**config.mk**
```make
export PLATFORM = asap7
export DESIGN_NAME = add_seq_ctrl
export DESIGN_NICKNAME = d
export VERILOG_FILES = /design/src/rtl/add_seq_ctrl.sv
export SDC_FILE = /design/constraint.sdc
export NUM_CORES = 1
export LEC_CHECK = 0
export BUFFER_PORTS_ARGS = -buffer_cell BUFx2_ASAP7_75t_R
export CORE_ASPECT_RATIO = 1.75
export CORE_UTILIZATION = 55
export CORNER = BC
export CTS_CLUSTER_DIAMETER = 40
export DETAILED_ROUTE_END_ITERATION = 10
export GPL_TIMING_DRIVEN = 0
export PLACE_DENSITY = 0.81
export SYNTH_ARGS = -nofsm -noshare
export SYNTH_HDL_FRONTEND = slang
export SYNTH_SLANG_ARGS = --single-unit
```
**constraint.sdc**
```tcl
# times in ps, capacitances in fF
create_clock -name clk -period 220 [get_ports clk]
set_input_delay 0 -clock clk [delete_from_list [all_inputs] [get_ports clk]]
set_output_delay 0 -clock clk [all_outputs]
set_load 1 [all_outputs]
```
**src/rtl/add_seq_ctrl.sv**
```systemverilog
// Multi-nibble unsigned adder sequencer that time-shares one external 4-bit adder.
// The adder has no carry-in, so an incoming carry costs one extra increment pass.
module add_seq_ctrl #(
   parameter int NIBBLES = 4
) (
   input  logic                 clk,
   input  logic                 rst,
   input  logic                 start,
   input  logic [4*NIBBLES-1:0] op_a,
   input  logic [4*NIBBLES-1:0] op_b,
   output logic                 busy,
   output logic                 done,
   output logic [4*NIBBLES:0]   sum,
   output logic [3:0]           add_a,
   output logic [3:0]           add_b,
   input  logic [4:0]           add_c
);

   localparam int W  = 4 * NIBBLES;
   localparam int IW = (NIBBLES > 1) ? $clog2(NIBBLES) : 1;

   typedef enum logic [1:0] {
      IDLE,
      ADD,
      INC,
      DONE
   } state_t;

   state_t         r_state;
   state_t         w_nextState;
   logic [W-1:0]   r_opA;
   logic [W-1:0]   r_opB;
   logic [IW-1:0]  r_idx;
   logic           r_cy;
   logic [4:0]     r_p;
   logic [W:0]     r_sum;

   logic [3:0]     w_nibA;
   logic [3:0]     w_nibB;
   logic           w_last;
   logic           w_write;
   logic           w_newCy;

   assign w_nibA = r_opA[{r_idx, 2'b00} +: 4];
   assign w_nibB = r_opB[{r_idx, 2'b00} +: 4];
   assign w_last = (r_idx == IW'(NIBBLES - 1));

   // A nibble is committed on a carry-free ADD pass or on the INC pass.
   assign w_write = ((r_state == ADD) && !r_cy) || (r_state == INC);
   assign w_newCy = (r_state == INC) ? (r_p[4] | add_c[4]) : add_c[4];

   assign sum = r_sum;

   always_ff @(posedge clk) begin
      if (rst) begin
         r_state <= IDLE;
      end else begin
         r_state <= w_nextState;
      end
   end

   always_comb begin
      w_nextState = r_state;
      busy        = 1'b0;
      done        = 1'b0;
      add_a       = 4'd0;
      add_b       = 4'd0;
      case (r_state)
         IDLE: begin
            if (start) begin
               w_nextState = ADD;
            end
         end
         ADD: begin
            busy  = 1'b1;
            add_a = w_nibA;
            add_b = w_nibB;
            if (r_cy) begin
               w_nextState = INC;
            end else if (w_last) begin
               w_nextState = DONE;
            end
         end
         INC: begin
            busy  = 1'b1;
            add_a = r_p[3:0];
            add_b = 4'b0001;
            w_nextState = w_last ? DONE : ADD;
         end
         DONE: begin
            done        = 1'b1;
            w_nextState = IDLE;
         end
         default: begin
            w_nextState = IDLE;
         end
      endcase
   end

   // Operand latch, nibble walk and result assembly.
   always_ff @(posedge clk) begin
      if (rst) begin
         r_opA <= '0;
         r_opB <= '0;
         r_idx <= '0;
         r_cy  <= 1'b0;
         r_p   <= '0;
         r_sum <= '0;
      end else begin
         if ((r_state == IDLE) && start) begin
            r_opA <= op_a;
            r_opB <= op_b;
            r_idx <= '0;
            r_cy  <= 1'b0;
            r_sum <= '0;
         end
         if ((r_state == ADD) && r_cy) begin
            r_p <= add_c;
         end
         if (w_write) begin
            r_sum[{r_idx, 2'b00} +: 4] <= add_c[3:0];
            r_cy <= w_newCy;
            if (w_last) begin
               r_sum[W] <= w_newCy;
            end else begin
               r_idx <= r_idx + IW'(1);
            end
         end
      end
   end

endmodule
```
==> flow_metrics.env <==
export IMPL_tightest_slew_ps=69.2
export IMPL_whs_endpoint="r_opA[4]"
export IMPL_synthDistinctLibCells=27
export IMPL_finalNetCount=527
export IMPL_grt_first_pass_wirelength_um=1580
export IMPL_utilization_pct=79.2
export IMPL_start_kind="register"
export IMPL_first_iter_violations=58
export IMPL_grt_max_degree=11
export IMPL_dp_cells=460
export IMPL_grt_overflow=0
export IMPL_synth_warnings=1
export IMPL_worstHoldPathType="primary input to register"
export IMPL_crit_family="buffers and inverters"
export IMPL_syn_area_um2=40.3
export IMPL_drv_slew=0
export IMPL_ys_seq_area_share_pct=42.7
export IMPL_ys_async_sr_fraction_pct=0
export IMPL_whs_ps=2.64
export IMPL_route_vias_total=3573
export IMPL_syn_area_per_cell_um2=0.129
export IMPL_dpl_cell_area_um2=47.5
export IMPL_antennaDiodeCount=0
export IMPL_cts_path_max_buffers=2
export IMPL_wire_per_inst_um=1.72
export IMPL_synthCells=312
export IMPL_crit_type="register to output pin"
export IMPL_setup_slack_ps=12.8
export IMPL_whs_path_depth=4
export IMPL_ff2ff_setup_slack_ps=25
export IMPL_cts_root_buf="BUFx4"
export IMPL_ant_nets=0
export IMPL_outcome="complete, no violations"
export IMPL_finalPower_mw=1.03
export IMPL_drive_above_1_share_pct=59.3
export IMPL_die_height_um=13.3
export IMPL_drcViolationCount=0
export IMPL_routed_via_density=6.24
export IMPL_arrival_ps=207
export IMPL_cts_buffers=9
export IMPL_synth_most_common_cell="DFFHQNx1"
export IMPL_crit_fanout=10
export IMPL_ir_worst_vdd_mv=5.55
export IMPL_max_stage_delay_ps=49
export IMPL_port_buffers=66
export IMPL_crit_buf_inv=3
export IMPL_critPathSlowestCell="DFFHQNx1"
export IMPL_relSlewSlack_pct=78.4
export IMPL_maxCapViolations=0
export IMPL_grt_pass1_vias=3557
export IMPL_p_per_area_nw_per_um2=18200
export IMPL_finalHoldViolCount=0
export IMPL_synth_top_area_cell="DFFHQNx1"
export IMPL_wirelength_um=988
export IMPL_reg2reg_depth=7
export IMPL_cellLeakagePower_nw=36.2
export IMPL_synth_fp_nets=352
export IMPL_max_freq_mhz=4830
export IMPL_final_area_um2=56.4
export IMPL_cp_required_ps=220
export IMPL_r2r_end="r_opA[11]"
export IMPL_pre_cts_slack_ps=36.8
export IMPL_fp_row_count=41
export IMPL_ys_ff_latch=59
export IMPL_start_util_pct=56.7
export IMPL_fin_setup_tns_ps=0
export IMPL_crit_path_start="r_idx[0]"
export IMPL_fillCellCount=337
export IMPL_ys_top_cells_by_count="DFFHQNx1, OA211x2, NAND2x1"
export IMPL_firstDrtPassIters=2
export IMPL_clk_pin_slew_ps=15
export IMPL_setup_viol=0
export IMPL_rr_startpoint="r_state[1]"
export IMPL_crit_top_cell="BUFx2"
export IMPL_crit_chain="BUFx2 > OA211x2 > INVx1 > OA21x2 > OAI22x1 > BUFx2"
export IMPL_fin_crit_sh_pct=94.2
export IMPL_cts_setup_buffers=0
export IMPL_finClkSkew_ps=2.56
export IMPL_area_growth_pct=39.8
export IMPL_dp_hpwl_um=657
export IMPL_ys_flop_type="DFFHQNx1"
export IMPL_rsz0062_at_grt="no"
export IMPL_cts_htree_levels=3
export IMPL_hp_start="op_a[4]"
export IMPL_clkLatencyLatePin_ps=45
export IMPL_synth_top_cells_by_area="DFFHQNx1, OA211x2, NAND2x1, AO21x1, AND4x1"
export IMPL_pin_count=67
export IMPL_yosys_area_top_type_share_pct=42.7
export IMPL_place_congestion=0.520
export IMPL_core_um2=71.1
export IMPL_final_cells=573
export IMPL_clock_sinks=59
export IMPL_die_w_um=8.47
export IMPL_endpoint_kind="output pin"
export IMPL_min_period_ps=207
export IMPL_die_area_um2=113
export IMPL_cts_tree="done"
export IMPL_track_usage_pct=11.4
-- per-layer routing --
| layer | share of wire [%] | vias up | wire length (um) | GRT usage (%) |
|---|---|---|---|---|
| M7 | 0 | - | 0 | 0 |
| M6 | 0 | 0 | 0 | 0 |
| M5 | 5.7 | 0 | 56 | 5.86 |
| M4 | 8.6 | 47 | 85 | 3.66 |
| M1 | - | 1421 | - | - |
| M2 | 30 | 1880 | 292 | 20.1 |
| M3 | 56 | 225 | 553 | 25.8 |
-- cell families (layout without fill, tap and decap cells) --
| kind of cell | count (synthesis) | in the layout | synth area share (%) |
|---|---|---|---|
| DFF | 59 | 59 | 42.7 |
| and+or+nand+nor | 96 | 96 | 21.7 |
| AOI/OAI and AO/OA | 96 | 96 | 25.9 |
| buffers and inverters | 61 | 240 | 9.66 |
-- how the worst max path moves through the flow --
stage / endpoint / cells past startpoint
finish: add_a[2] / 6
global route: add_a[0] / 6
CTS: add_b[3] / 5
detailed placement: r_opA[10] / 6
global placement: r_opA[11] / 6
floorplan: r_opB[1] / 6
-- cell type report --
class / instances / area, um^2 / share of cell area (%)
clock inverters: 1 / 0.0729 / 0.129
repair buffers: 164 / 12.0 / 21.2
flip-flops and latches: 59 / 17.2 / 30.5
multi-input cells: 192 / 19.2 / 34.1
clock buffers: 14 / 1.60 / 2.85
plain buffers: 22 / 2.14 / 3.80
well taps: 82 / 2.39 / 4.24
inverters: 39 / 1.76 / 3.13
-- power breakdown --
part           internal [mW]  switching, mW  total [mW]  leakage, nW
registers              0.440         0.0182       0.458         9.58
clock network          0.178          0.142       0.320         1.32
logic                  0.142          0.107       0.250         25.3
-- cells in the final DEF, fill, tap and decap left out, types with 2 or more instances in the layout --
cell / count
BUFx2: 178
DFFHQNx1: 59
OA211x2: 47
NAND2x1: 42
INVx1: 37
AO21x1: 26
AND4x1: 16
OA21x2: 14
AND2x2: 11
OR2x2: 11
BUFx4: 9
AND3x1: 6
BUFx3: 5
NOR2x1: 5
OAI22x1: 4
BUFx4f: 3
NAND2x2: 2
BUFx6f: 2
OR3x1: 2
BUFx12: 2
-- sequential cells by signal, summed over array words and instances, names as in the netlist --
register / count
r_opA: 16
sum: 17
r_idx: 2
r_state: 2
r_p: 5
r_opB: 16
r_cy: 1
-- worst min-delay path, stage by stage --
cell,delay [ps]
BUFx2,10
BUFx2,12
OR2x2,15
OA211x2,23
-- what timing repair did --
| item | in CTS | in global routing |
|---|---|---|
| resized for setup | 0 | 1 |
| setup endpoints to repair | 0 | 3 |
| endpoints found under the hold margin | 57 | 0 |
| hold buffers | 98 | 0 |
(Power assumes the default switching activity.)
